### src/rtl/regfile_access_master.sv
// Command-driven initiator for the register file: owns read port 1 and
// shares write port 3 with the pipeline, which always wins the port.
module regfile_access_master #(
    parameter int unsigned NREG = 32,
    parameter int unsigned AW   = 5,
    parameter int unsigned DW   = 32
) (
    input  logic          clk,
    input  logic          rst,
    input  logic          cmd_valid,
    output logic          cmd_ready,
    input  logic [1:0]    cmd_op,
    input  logic [AW-1:0] cmd_addr,
    input  logic [DW-1:0] cmd_data,
    output logic          rsp_valid,
    input  logic          rsp_ready,
    output logic [AW-1:0] rsp_addr,
    output logic [DW-1:0] rsp_data,
    output logic          rsp_last,
    input  logic [AW-1:0] pipe_A3,
    input  logic [DW-1:0] pipe_WD3,
    input  logic          pipe_WE3,
    output logic [AW-1:0] rf_A1,
    input  logic [DW-1:0] rf_RD1,
    output logic [AW-1:0] rf_A3,
    output logic [DW-1:0] rf_WD3,
    output logic          rf_WE3,
    output logic          busy
);

    localparam logic [1:0]    OP_WRITE = 2'b00;
    localparam logic [1:0]    OP_READ  = 2'b01;
    localparam logic [1:0]    OP_DUMP  = 2'b10;
    localparam logic [AW-1:0] LAST_IDX = AW'(NREG - 1);

    typedef enum logic [2:0] {
        IDLE,
        WR,
        RD,
        RSP,
        CLR
    } state_t;

    state_t        state, state_d;
    logic [AW-1:0] wr_addr, wr_addr_d;
    logic [DW-1:0] wr_data, wr_data_d;
    logic [AW-1:0] ptr, ptr_d;
    logic          dump, dump_d;
    logic [AW-1:0] a1_d;
    logic          rsp_valid_d, rsp_last_d;
    logic [AW-1:0] rsp_addr_d;
    logic [DW-1:0] rsp_data_d;
    logic          blk_we_c;

    // State and datapath registers
    always_ff @(posedge clk) begin
        if (rst) begin
            state     <= IDLE;
            wr_addr   <= '0;
            wr_data   <= '0;
            ptr       <= '0;
            dump      <= 1'b0;
            rf_A1     <= '0;
            rsp_valid <= 1'b0;
            rsp_addr  <= '0;
            rsp_data  <= '0;
            rsp_last  <= 1'b0;
        end else begin
            state     <= state_d;
            wr_addr   <= wr_addr_d;
            wr_data   <= wr_data_d;
            ptr       <= ptr_d;
            dump      <= dump_d;
            rf_A1     <= a1_d;
            rsp_valid <= rsp_valid_d;
            rsp_addr  <= rsp_addr_d;
            rsp_data  <= rsp_data_d;
            rsp_last  <= rsp_last_d;
        end
    end

    // Next-state, next-datapath and block write request
    always_comb begin
        state_d     = state;
        wr_addr_d   = wr_addr;
        wr_data_d   = wr_data;
        ptr_d       = ptr;
        dump_d      = dump;
        a1_d        = rf_A1;
        rsp_valid_d = rsp_valid;
        rsp_addr_d  = rsp_addr;
        rsp_data_d  = rsp_data;
        rsp_last_d  = rsp_last;
        cmd_ready   = 1'b0;
        blk_we_c    = 1'b0;
        case (state)
            IDLE: begin
                cmd_ready = 1'b1;
                if (cmd_valid) begin
                    case (cmd_op)
                        OP_WRITE: begin
                            wr_addr_d = cmd_addr;
                            wr_data_d = cmd_data;
                            state_d   = WR;
                        end
                        OP_READ: begin
                            a1_d    = cmd_addr;
                            dump_d  = 1'b0;
                            state_d = RD;
                        end
                        OP_DUMP: begin
                            a1_d    = '0;
                            dump_d  = 1'b1;
                            state_d = RD;
                        end
                        default: begin
                            ptr_d   = '0;
                            state_d = CLR;
                        end
                    endcase
                end
            end
            WR: begin
                if (!pipe_WE3) begin
                    blk_we_c = 1'b1;
                    state_d  = IDLE;
                end
            end
            RD: begin
                rsp_data_d  = rf_RD1;
                rsp_addr_d  = rf_A1;
                rsp_last_d  = !dump || (rf_A1 == LAST_IDX);
                rsp_valid_d = 1'b1;
                state_d     = RSP;
            end
            RSP: begin
                if (rsp_ready) begin
                    rsp_valid_d = 1'b0;
                    if (dump && !rsp_last) begin
                        a1_d    = rf_A1 + AW'(1);
                        state_d = RD;
                    end else begin
                        state_d = IDLE;
                    end
                end
            end
            CLR: begin
                // Pointer only moves on cycles the pipeline leaves the port free
                if (!pipe_WE3) begin
                    blk_we_c = 1'b1;
                    if (ptr == LAST_IDX) begin
                        state_d = IDLE;
                    end else begin
                        ptr_d = ptr + AW'(1);
                    end
                end
            end
            default: state_d = IDLE;
        endcase
    end

    // Write port mux: pipeline first, block only when the port is idle
    always_comb begin
        rf_A3  = pipe_A3;
        rf_WD3 = pipe_WD3;
        rf_WE3 = pipe_WE3;
        if (blk_we_c && !rst) begin
            rf_WE3 = 1'b1;
            rf_A3  = (state == CLR) ? ptr : wr_addr;
            rf_WD3 = (state == CLR) ? '0 : wr_data;
        end
    end

    assign busy = (state != IDLE);

endmodule
### config.mk
export PLATFORM = asap7
export DESIGN_NAME = regfile_access_master
export DESIGN_NICKNAME = d
export VERILOG_FILES = /design/src/rtl/regfile_access_master.sv
export SDC_FILE = /design/constraint.sdc
export NUM_CORES = 1
export LEC_CHECK = 0
export BUFFER_PORTS_ARGS = -buffer_cell BUFx4_ASAP7_75t_R
export CAP_MARGIN = 10
export CORE_ASPECT_RATIO = 0.5
export CORE_UTILIZATION = 52
export CORNER = WC
export DETAILED_ROUTE_END_ITERATION = 16
export PLACE_DENSITY = 0.83
export SYNTH_ARGS = -nofsm -noshare
export SYNTH_HDL_FRONTEND = slang
export SYNTH_SLANG_ARGS = --single-unit
### constraint.sdc
# times in ps, capacitances in fF
create_clock -name clk -period 500 [get_ports clk]
set_input_delay 50 -clock clk [delete_from_list [all_inputs] [get_ports clk]]
set_output_delay 50 -clock clk [all_outputs]
set_load 2 [all_outputs]
==> results.py, run 1 <==
metrics = {
    "clocking": {
        "clk_latency_ps": 92,
        "clk_pin_slew_ps": 40,
        "ctsLongestPathBuffers": 2,
        "htree_levels": 3,
        "cts-buffers-inserted": 9,
        "tritoncts": "built",
        "cts_root_buffer": "BUFx4",
        "numClockSinks": 90,
    },
    "sta": {
        "skew_ps": 5.719,
        "final.min_clock_period_ps": 520.0,
        "fin_crit_sh_pct": 104.0,
        "setup_slack_ps": -19.99,
        "rsz0062_at_grt": "yes",
        "hold_viol_final": 0,
        "maxSlewHeadroom_pct": 16.54,
        "max_freq_ghz": 1.923,
        "drv_slew": 0,
        "worstMarginPinSlew_ps": 267.1,
        "setup_viol": 37,
    },
    "critical_path": {
        "required_ps": 450,
        "ff2ff_setup_slack_ps": 21,
        "r2r_end": "wr_data[10]",
        "reg2regPathDepth": 8,
        "cp-end-kind": "output pin",
        "critPathLaunch": "state[0]",
        "endpoint": "rf_WD3[27]",
        "cp_slowest_stage_delay_ps": 95,
        "cp.arrival_ps": 470,
        "crit_path_top_delay_cell": "DFFHQNx1",
        "path_max_fanout": 18,
        "path_class": "flop to output pin",
        "start_kind": "flop",
        "cp_cell_sequence": "XOR2x2, NAND2x1, OR3x2, BUFx6f, AO21x1, BUFx4",
        "r2r_start": "state[2]",
    },
    "placement": {
        "dpl.hpwl_um": 1116,
        "port_buffers": 196,
        "dpl_worst_slack_ps": 45.48,
        "gp_congestion": 0.5498,
    },
    "synth": {
        "ys_ff_latch": 90,
        "synthDistinctLibCells": 30,
        "synth_comb_area_leader": "compound AO/OA/AOI/OAI gates",
        "synth_nets": 730,
        "yosys.area_share.simple_pct": 19.12,
        "yosysSeqAreaShare_pct": 36.70,
        "syn-cell-area_um2": 71.52,
        "avgSynthCellArea_um2": 0.1159,
        "yosys.area_share.adder_pct": 0,
        "synth-xor-area-share_pct": 0.6728,
        "yosys_warnings": 1,
        "synth-compound-area-share_pct": 24.32,
        "syn_inst": 617,
    },
    "drt": {
        "avgRoutedWirePerCell_um": 1.944,
        "viasPerCell": 6.805,
        "drc_errors": 0,
        "vias": 5383,
        "drt_wl_total_um": 1538,
        "drtIter0Drc": 123,
        "antenna_left": 0,
        "dr.pass1.iters": 4,
    },
    "floorplanning": {
        "die-width_um": 18.58,
        "start_util_pct": 53.43,
        "ioPinCount": 197,
        "rows": 30,
        "dieArea_um2": 191.3,
        "core_um2": 133.8,
        "die-height_um": 10.29,
    },
    "cells_and_area": {
        "drive_gt1_share_pct": 52.26,
        "final_cell_mix": "BUFx4, INVx1, DFFHQNx1, OA211x2, NAND2x1",
        "antenna_cells": 0,
        "nets": 840,
        "final_common_cell": "BUFx4",
        "area_delta_synth_final_pct": 24.04,
    },
    "power": {
        "leakage_nw": 1273,
        "irDropWorstVdd_mv": 2.281,
        "totalPowerFinal_mw": 0.6900,
        "power_density_mw_per_mm2": 7779,
    },
    "global_routing": {
        "grt_pass1_wl_um": 2408,
        "grt_overflow": 0,
        "grt_pass1_vias": 5116,
        "grt_max_degree": 87,
        "track_usage_pct": 9.560,
    },
    "run_status": {
        "violations": "setup timing",
        "status": "finished with violations",
    },
    "job": {
        "maxCapViolCount": 0,
    },
    "min_path": {
        "hp-class": "input port to flop",
    },
}
==> where the power goes <==
part           total (mW)  internal (mW)  switching [mW]
Clock              0.0978         0.0450          0.0528
Sequential          0.265          0.246          0.0183
Combinational       0.327          0.180           0.146
==> worst min path at each step <==
stage	endpoint	slack (ps)	depth (start not counted)	from
final	wr_data[1]	14	2	cmd_data[1]
after global routing	wr_data[15]	7	2	cmd_data[15]
after CTS	wr_data[20]	12	2	cmd_data[20]
after detailed placement	rsp_last	85	1	rsp_last
after global placement	rsp_last	85	1	rsp_last
after floorplan	rsp_last	82	1	rsp_last
==> metal layers <==
| metal | vias to the layer above | wire length [um] | global-route usage, % | share of wire, % |
|---|---|---|---|---|
| M6 | 0 | 0 | 0 | 0 |
| M5 | 0 | 107 | 4.406 | 7.0 |
| M4 | 121 | 166 | 3.916 | 11 |
| M2 | 2721 | 583 | 21.27 | 38 |
| M7 | - | 0 | 0 | 0 |
| M1 | 2185 | - | - | - |
| M3 | 356 | 680 | 17.49 | 44 |
==> sequential cells by signal, summed over array words and instances (netlist names) <==
signal	count
dump	1
ptr	5
rf_A1	5
rsp_addr	5
rsp_data	32
rsp_last	1
rsp_valid	1
state	3
wr_addr	5
wr_data	32
==> cells in the mapped netlist (all sizes together) <==
| library cell | instances | area share, % |
|---|---|---|
| OR5 | 1 | 0.16 |
| OA211 | 84 | 14 |
| XOR2 | 2 | 0.45 |
| AOI221 | 1 | 0.29 |
| NAND2 | 52 | 6.4 |
| XNOR2 | 1 | 0.22 |
| OAI21 | 4 | 0.65 |
| AND3 | 42 | 5.1 |
| OA21 | 10 | 1.4 |
| AOI22 | 1 | 0.20 |
| OA31 | 1 | 0.31 |
| NOR2 | 5 | 0.61 |
| AO22 | 1 | 0.20 |
| AO32 | 3 | 0.49 |
| AOI211 | 3 | 0.73 |
| OR3 | 9 | 1.1 |
| DFFHQN | 90 | 37 |
| INV | 92 | 5.6 |
| AND2 | 6 | 0.73 |
| AO221 | 3 | 0.61 |
| BUF | 121 | 14 |
| OR2 | 34 | 4.2 |
| AO21 | 44 | 5.4 |
| AND4 | 5 | 0.77 |
| AOI21 | 2 | 0.33 |
==> critical path: cells and delay by family (launching register included) <==
family / cells / cell delay [ps]
and+or+nand+nor: 2 / 92
AOI/OAI and AO/OA: 1 / 35
buffers and inverters: 2 / 88
xor gates and xnor gates: 1 / 66
DFF: 1 / 95
==> what timing repair did <==
action | 4_1_cts | 5_1_grt
pin swaps | 4 | 2
hold endpoints to repair | 4 | 0
gates resized for setup | 47 | 9
cloned | 2 | 0
setup buffers | 8 | 0
endpoints found under the setup margin | 37 | 37
hold buffers | 1 | 0
==> final cells by class <==
| cell class | instances | area (um^2) |
|---|---|---|
| clock buffers | 14 | 1.589 |
| clock inverters | 1 | 0.07290 |
| fillers | 709 | 45.14 |
| inverters | 92 | 4.068 |
| multi-input cells | 314 | 31.62 |
| flip-flops and latches | 90 | 26.24 |
| well taps | 60 | 1.750 |
| repair buffers | 220 | 23.36 |
==> per-stage QoR <==
stage	hold slack (ps)	std cells	utilization, %	TNS [ps]	instance area (um^2)
after global routing	7.249	791	66.27	-835.1	88.70
after CTS	11.57	791	66.12	-383.1	88.50
after detailed placement	84.68	765	63.41	0	84.87
after floorplan	82.48	617	-	0	71.51
final	13.51	791	66.27	-337.9	88.70
after global placement	85.17	765	63.41	0	84.87
==> kinds of logic after synthesis <==
| logic type | count (synthesis) |
|---|---|
| AO/OA/AOI/OAI | 157 |
| XOR/XNOR | 3 |
| AND/OR/NAND/NOR | 154 |
| flip-flops | 90 |
| buffers and inverters | 213 |
(Power assumes the default switching activity.)
==> run 2, diff against run 1 <==
==> constraint.sdc (replaced) <==
# times in ps, capacitances in fF
create_clock -name clk -period 500 [get_ports clk]
set_input_delay 100 -clock clk [delete_from_list [all_inputs] [get_ports clk]]
set_output_delay 100 -clock clk [all_outputs]
set_load 2 [all_outputs]
==> run 2 against run 1 <==
The flow still finishes with violations (setup timing). Hold slack gained 49 ps. Non-clock buffer count grew 5. Routed wire length grew 1.8%. Combinational power grew 2%. Sequential share of layout area shrank 0.47 points. Setup slack lost 60 ps. Fmax shrank 10%. Global-route usage grew 0.19 points. Cell count grew 0.76%. Sequential power is essentially flat. Critical endpoint is now rf_WD3[20]. Largest cell class unchanged.
==> results.py, run 2 (synthesis results as in run 1) <==
metrics = {
    "run_status": {
        "status": "finished with violations",
        "violations": "setup timing",
    },
    "min_path": {
        "hp-start": "cmd_data[15]",
        "hp-class": "input port to flop",
        "hold_path_depth": 2,
        "hold_path_end": "wr_data[15]",
    },
    "cells_and_area": {
        "drive_gt1_share_pct": 52.78,
        "final_area_um2": 90.15,
        "fillerInstances": 683,
        "top_regs": "rsp_data x32, wr_data x32",
        "nets": 845,
        "antenna_cells": 0,
        "final_common_cell": "BUFx4",
        "final_cells": 797,
        "final_cell_mix": "BUFx4, INVx1, DFFHQNx1, OA211x2, NAND2x1",
        "area_delta_synth_final_pct": 26.05,
    },
    "critical_path": {
        "cp_slowest_stage_delay_ps": 94,
        "reg2regPathDepth": 9,
        "path_max_fanout": 18,
        "r2r_end": "wr_data[22]",
        "crit_path_top_delay_cell": "DFFHQNx1",
        "cp-end-kind": "output pin",
        "cp_cell_sequence": "XOR2x2, AND4x2, BUFx12f, AND3x1, AO21x1, BUFx4",
        "r2r_start": "state[0]",
        "path_class": "flop to output pin",
        "cp_num_cells": 6,
        "start_kind": "flop",
        "ff2ff_setup_slack_ps": 13,
        "path_buf_inv": 2,
        "cp.arrival_ps": 480,
        "required_ps": 400,
        "path_delay_family": "simple AND/OR/NAND/NOR gates",
    },
    "global_routing": {
        "grt_max_degree": 87,
        "grt_pass1_vias": 5233,
        "grt_overflow": 0,
        "grt_pass1_wl_um": 2443,
        "track_usage_pct": 9.746,
    },
    "clocking": {
        "cts_root_buffer": "BUFx4",
        "ctsLongestPathBuffers": 2,
        "tritoncts": "built",
        "numClockSinks": 90,
        "htree_levels": 3,
        "clk_latency_ps": 93,
        "cts-buffers-inserted": 9,
        "hold_buffers": 0,
        "clk_pin_slew_ps": 41,
    },
    "job": {
        "maxCapViolCount": 0,
    },
    "sta": {
        "skew_ps": 5.716,
        "setup-tns-final_ps": -2686,
        "setup_viol": 37,
        "final.min_clock_period_ps": 579.6,
        "maxSlewHeadroom_pct": 20.21,
        "setup_slack_ps": -79.63,
        "rsz0062_at_grt": "yes",
        "max_freq_ghz": 1.725,
        "drv_slew": 0,
        "hold_viol_final": 0,
        "worstMarginPinSlew_ps": 255.3,
        "fin_hold_ws_ps": 62.08,
        "fin_crit_sh_pct": 115.9,
    },
    "drt": {
        "viasPerCell": 6.888,
        "wl_m4_um": 182,
        "drtIter0Drc": 109,
        "drc_errors": 0,
        "vias": 5490,
        "dr.pass1.iters": 4,
        "drt_wl_total_um": 1565,
        "antenna_left": 0,
        "avgRoutedWirePerCell_um": 1.964,
        "routed.top_layer": "M5",
        "m3_length_um": 683,
        "wirelength_m2_um": 578,
    },
    "floorplanning": {
        "dieArea_um2": 191.3,
        "rows": 30,
        "die-height_um": 10.29,
        "ioPinCount": 197,
        "start_util_pct": 53.43,
        "die-width_um": 18.58,
        "core_um2": 133.8,
    },
    "power": {
        "leakage_nw": 1322,
        "power_density_mw_per_mm2": 7855,
        "irDropWorstVdd_mv": 2.930,
    },
    "placement": {
        "port_buffers": 196,
        "gp_congestion": 0.5517,
        "dpl.hpwl_um": 1102,
        "placed_area_um2": 85.35,
        "dp.cells": 769,
    },
}
## run 2: cell count changes in the layout (fill, tap and decap cells not counted), sizes merged
cell  change
INV       +1
BUF       +5
## run 2: repair_timing
action | in CTS | in global routing
setup endpoints to repair | 37 | 39
pin swaps | 7 | 8
resized for setup | 44 | 24
setup buffers | 5 | 2
endpoints found under the hold margin | 0 | 0
cloned | 4 | 1
## run 2: report_power, final
| group | leakage (nW) | total [mW] | switching, mW | internal (mW) |
|---|---|---|---|---|
| registers | 240 | 0.264 | 0.0181 | 0.246 |
| logic | 1050 | 0.333 | 0.147 | 0.185 |
| clock network | 35.6 | 0.111 | 0.0557 | 0.0551 |
## run 2: metal layers
layer	global-route usage, %	vias up
M3	17.79	393
M7	0	-
M4	3.895	122
M6	0	0
M1	-	2196
M2	21.31	2779
M5	5.072	0
## run 2: area by class of cell
type	instances	area (um^2)	share of cell area [%]
repair buffers	225	24.45	27.12
well taps	60	1.750	1.941
clock inverters	2	0.1750	0.1941
flip-flops and latches	90	26.24	29.11
multi-input cells	314	31.64	35.10
inverters	92	4.068	4.512
clock buffers	14	1.823	2.022
## run 2: worst max path at each step
stage                       to     start  slack, ps
floorplan             rf_A3[0]  state[2]         17
global placement    rf_WD3[26]  pipe_WE3         20
detailed placement  rf_WD3[19]  pipe_WE3         16
CTS                  rf_WD3[4]  state[2]        -78
global route        rf_WD3[20]  state[0]        -94
finish              rf_WD3[20]  state[0]        -80
## run 2: through the flow
stage | power [mW] | utilization (%) | setup WS [ps]
2_1_floorplan | 0.5300 | - | 17.44
3_3_place_gp | 0.5895 | 63.77 | 20.35
3_5_place_dp | 0.5921 | 63.77 | 15.62
4_1_cts | 0.7069 | 66.66 | -77.94
5_1_grt | 0.7330 | 67.35 | -93.78
6_report | 0.7081 | 67.35 | -79.63
==> run 3, diff against run 2 <==
--- a/config.mk
+++ b/config.mk
@@ -5,13 +5,14 @@
 export SDC_FILE = /design/constraint.sdc
 export NUM_CORES = 1
 export LEC_CHECK = 0
+export ABC_AREA = 1
 export BUFFER_PORTS_ARGS = -buffer_cell BUFx4_ASAP7_75t_R
 export CAP_MARGIN = 10
 export CORE_ASPECT_RATIO = 0.5
 export CORE_UTILIZATION = 52
 export CORNER = WC
 export DETAILED_ROUTE_END_ITERATION = 16
-export PLACE_DENSITY = 0.83
+export PLACE_DENSITY = 0.82
 export SYNTH_ARGS = -nofsm -noshare
 export SYNTH_HDL_FRONTEND = slang
 export SYNTH_SLANG_ARGS = --single-unit
==> run 3 against run 2 <==
The run still ends with setup timing unresolved. Critical path depth rose by 3. Die area rose by 3.1%. Hold slack got worse by 22 ps. Global-route usage rose by 0.41 points. Area after synthesis rose by 3.6%. Register-to-register slack improved by 25 ps.
==> results.py, run 3 <==
metrics = {
    "run_status": {
        "status": "finished with violations",
        "violations": "setup timing",
    },
    "critical_path": {
        "path_class": "flop to output pin",
        "reg2regPathDepth": 8,
        "cp.arrival_ps": 494,
        "crit_top_cell": "BUFx6f",
        "r2r_end": "rf_A1[1]",
        "cp-end-kind": "output pin",
        "start_kind": "flop",
        "ff2ff_setup_slack_ps": 38,
        "cp_slowest_stage_delay_ps": 100,
        "crit_path_top_delay_cell": "DFFHQNx1",
        "cp_cell_sequence": "BUFx3, NAND3x2, AOI21x1, NAND2x2, BUFx6f, BUFx12f, NOR2x2, AO21x1, BUFx6f",
        "r2r_start": "state[1]",
        "path_delay_family": "buffers and inverters",
        "required_ps": 400,
        "path_max_fanout": 8,
        "path_buf_inv": 4,
    },
    "synth": {
        "synth_nets": 762,
        "ys_top_cells_by_area": "DFFHQNx1, OA21x2, NOR2x1, INVx1, AOI21x1",
        "synth_flop_cell": "DFFHQNx1",
        "synth_most_common_cell": "INVx1",
        "synth_top_cells_by_count": "INVx1, OA21x2, DFFHQNx1",
        "avgSynthCellArea_um2": 0.1142,
        "yosys_warnings": 1,
        "async_reset_ff_share_pct": 0,
        "synth_top_area_cell": "DFFHQNx1",
        "syn_inst": 649,
        "syn-cell-area_um2": 74.10,
        "synth_top_area_share_pct": 35.42,
        "synthDistinctLibCells": 23,
        "ys_ff_latch": 90,
        "yosysSeqAreaShare_pct": 35.42,
    },
    "cells_and_area": {
        "area_delta_synth_final_pct": 37.64,
        "final_cells": 915,
        "final_common_cell": "BUFx4",
        "antenna_cells": 0,
        "drive_gt1_share_pct": 46.43,
        "final_cell_mix": "BUFx4, INVx1, OA21x2, DFFHQNx1, NAND2x1",
        "top_regs": "rsp_data x32, wr_data x32",
        "nets": 963,
    },
    "global_routing": {
        "grt_max_degree": 47,
        "grt_pass1_wl_um": 2635,
        "grt_pass1_vias": 5627,
        "track_usage_pct": 10.16,
        "grt_overflow": 0,
    },
    "sta": {
        "rsz0062_at_grt": "yes",
        "setup_slack_ps": -93.99,
        "skew_ps": 7.472,
        "maxSlewHeadroom_pct": 36.78,
        "fin_crit_sh_pct": 118.8,
        "drv_slew": 0,
        "worstMarginPinSlew_ps": 202.3,
        "setup_viol": 38,
        "final.min_clock_period_ps": 594.0,
        "max_freq_ghz": 1.684,
        "hold_viol_final": 0,
    },
    "clocking": {
        "clk_latency_ps": 97,
        "tritoncts": "built",
        "cts_root_buffer": "BUFx4",
        "htree_levels": 3,
        "cts-buffers-inserted": 9,
        "numClockSinks": 90,
        "clk_pin_slew_ps": 50,
        "ctsLongestPathBuffers": 2,
    },
    "power": {
        "comb_power_share_pct": 40.4,
        "p_seq_share_pct": 36.9,
        "irDropWorstVdd_mv": 1.963,
        "p_int_mw": 0.3933,
        "p_switching_mw": 0.1890,
        "clock_power_share_pct": 22.7,
        "switching_share_pct": 32.37,
        "power_density_mw_per_mm2": 5724,
        "leakage_nw": 1456,
    },
    "drt": {
        "viasPerCell": 6.479,
        "drtIter0Drc": 105,
        "vias": 5928,
        "drt_wl_total_um": 1634,
        "avgRoutedWirePerCell_um": 1.786,
        "dr.pass1.iters": 4,
        "drc_errors": 0,
        "antenna_left": 0,
    },
    "placement": {
        "dpl.hpwl_um": 1187,
        "dpl_worst_slack_ps": 4.386,
        "port_buffers": 196,
        "dp.cells": 885,
        "gp_congestion": 0.5654,
    },
    "floorplanning": {
        "rows": 30,
        "die-width_um": 18.88,
        "core_um2": 136.5,
        "die-height_um": 10.44,
        "start_util_pct": 54.30,
        "dieArea_um2": 197.1,
        "ioPinCount": 197,
    },
    "job": {
        "maxCapViolCount": 0,
    },
    "min_path": {
        "hp-class": "input port to flop",
        "hp-start": "rf_RD1[24]",
        "hold_path_depth": 2,
        "hold_path_end": "rsp_data[24]",
    },
}
run 3: logic make-up after synthesis:
kind of cell,Yosys count,share of synthesized area [%]
AO/OA/AOI/OAI,229,31.96
XOR/XNOR,3,0.6494
AND/OR/NAND/NOR,159,20.27
flip-flops,90,35.42
buffers and inverters,168,11.71
run 3: metrics by stage:
stage | power [mW] | util [%] | TNS, ps | hold WS, ps | area, um^2
global placement | 0.4451 | 69.47 | 0 | 101.1 | 94.80
global route | 0.6020 | 74.73 | -3902 | 34.76 | 102.0
detailed placement | 0.4467 | 69.47 | 0 | 102.8 | 94.80
floorplan | 0.3725 | - | -23.83 | 99.01 | 74.12
CTS | 0.5814 | 73.68 | -3275 | 39.32 | 100.5
finish | 0.5838 | 74.73 | -3133 | 40.53 | 102.0
run 3: final cells by class:
cell class                      count  area (um^2)
Multi-Input combinational cell    391        40.17
Tap cell                           60        1.750
Clock inverter                      5        1.429
Sequential cell                    90        26.24
Timing Repair Buffer              227        24.80
Fill cell                         690        34.48
Inverter                          131        5.803
Clock buffer                       11        1.793
run 3: timing repair:
| action | CTS | global route |
|---|---|---|
| pin swaps | 6 | 3 |
| setup buffers | 8 | 3 |
| endpoints found under the setup margin | 38 | 38 |
| hold buffers | 0 | 0 |
| gates cloned | 4 | 0 |
| gates resized for setup | 38 | 33 |
run 3: per-layer routing:
layer	track usage, %	up-vias	routed length [um]
M3	18.86	354	733
M7	0	-	0
M4	4.318	112	168
M5	4.061	0	96
M1	-	2438	-
M2	22.62	3024	635
M6	0	0	0
run 3: worst max path at each step:
stage                         from    endpoint  slack (ps)  depth (start not counted)
after floorplan           state[2]  rf_WD3[10]          -1                          7
after CTS                 state[0]   rf_WD3[5]         -95                          9
final                     state[0]   rf_WD3[5]         -94                          9
after global routing      state[0]  rf_WD3[10]        -113                          9
after detailed placement  state[2]    rf_A3[0]           4                          8
after global placement    state[2]    rf_A3[0]           7                          8
run 3: power by group through the flow:
stage | combinational, mW | clock (mW) | sequential (mW)
global route | 0.247 | 0.138 | 0.217
floorplan | 0.151 | 0 | 0.222
detailed placement | 0.223 | 0 | 0.224
CTS | 0.232 | 0.133 | 0.216
global placement | 0.222 | 0 | 0.223
finish | 0.236 | 0.132 | 0.215
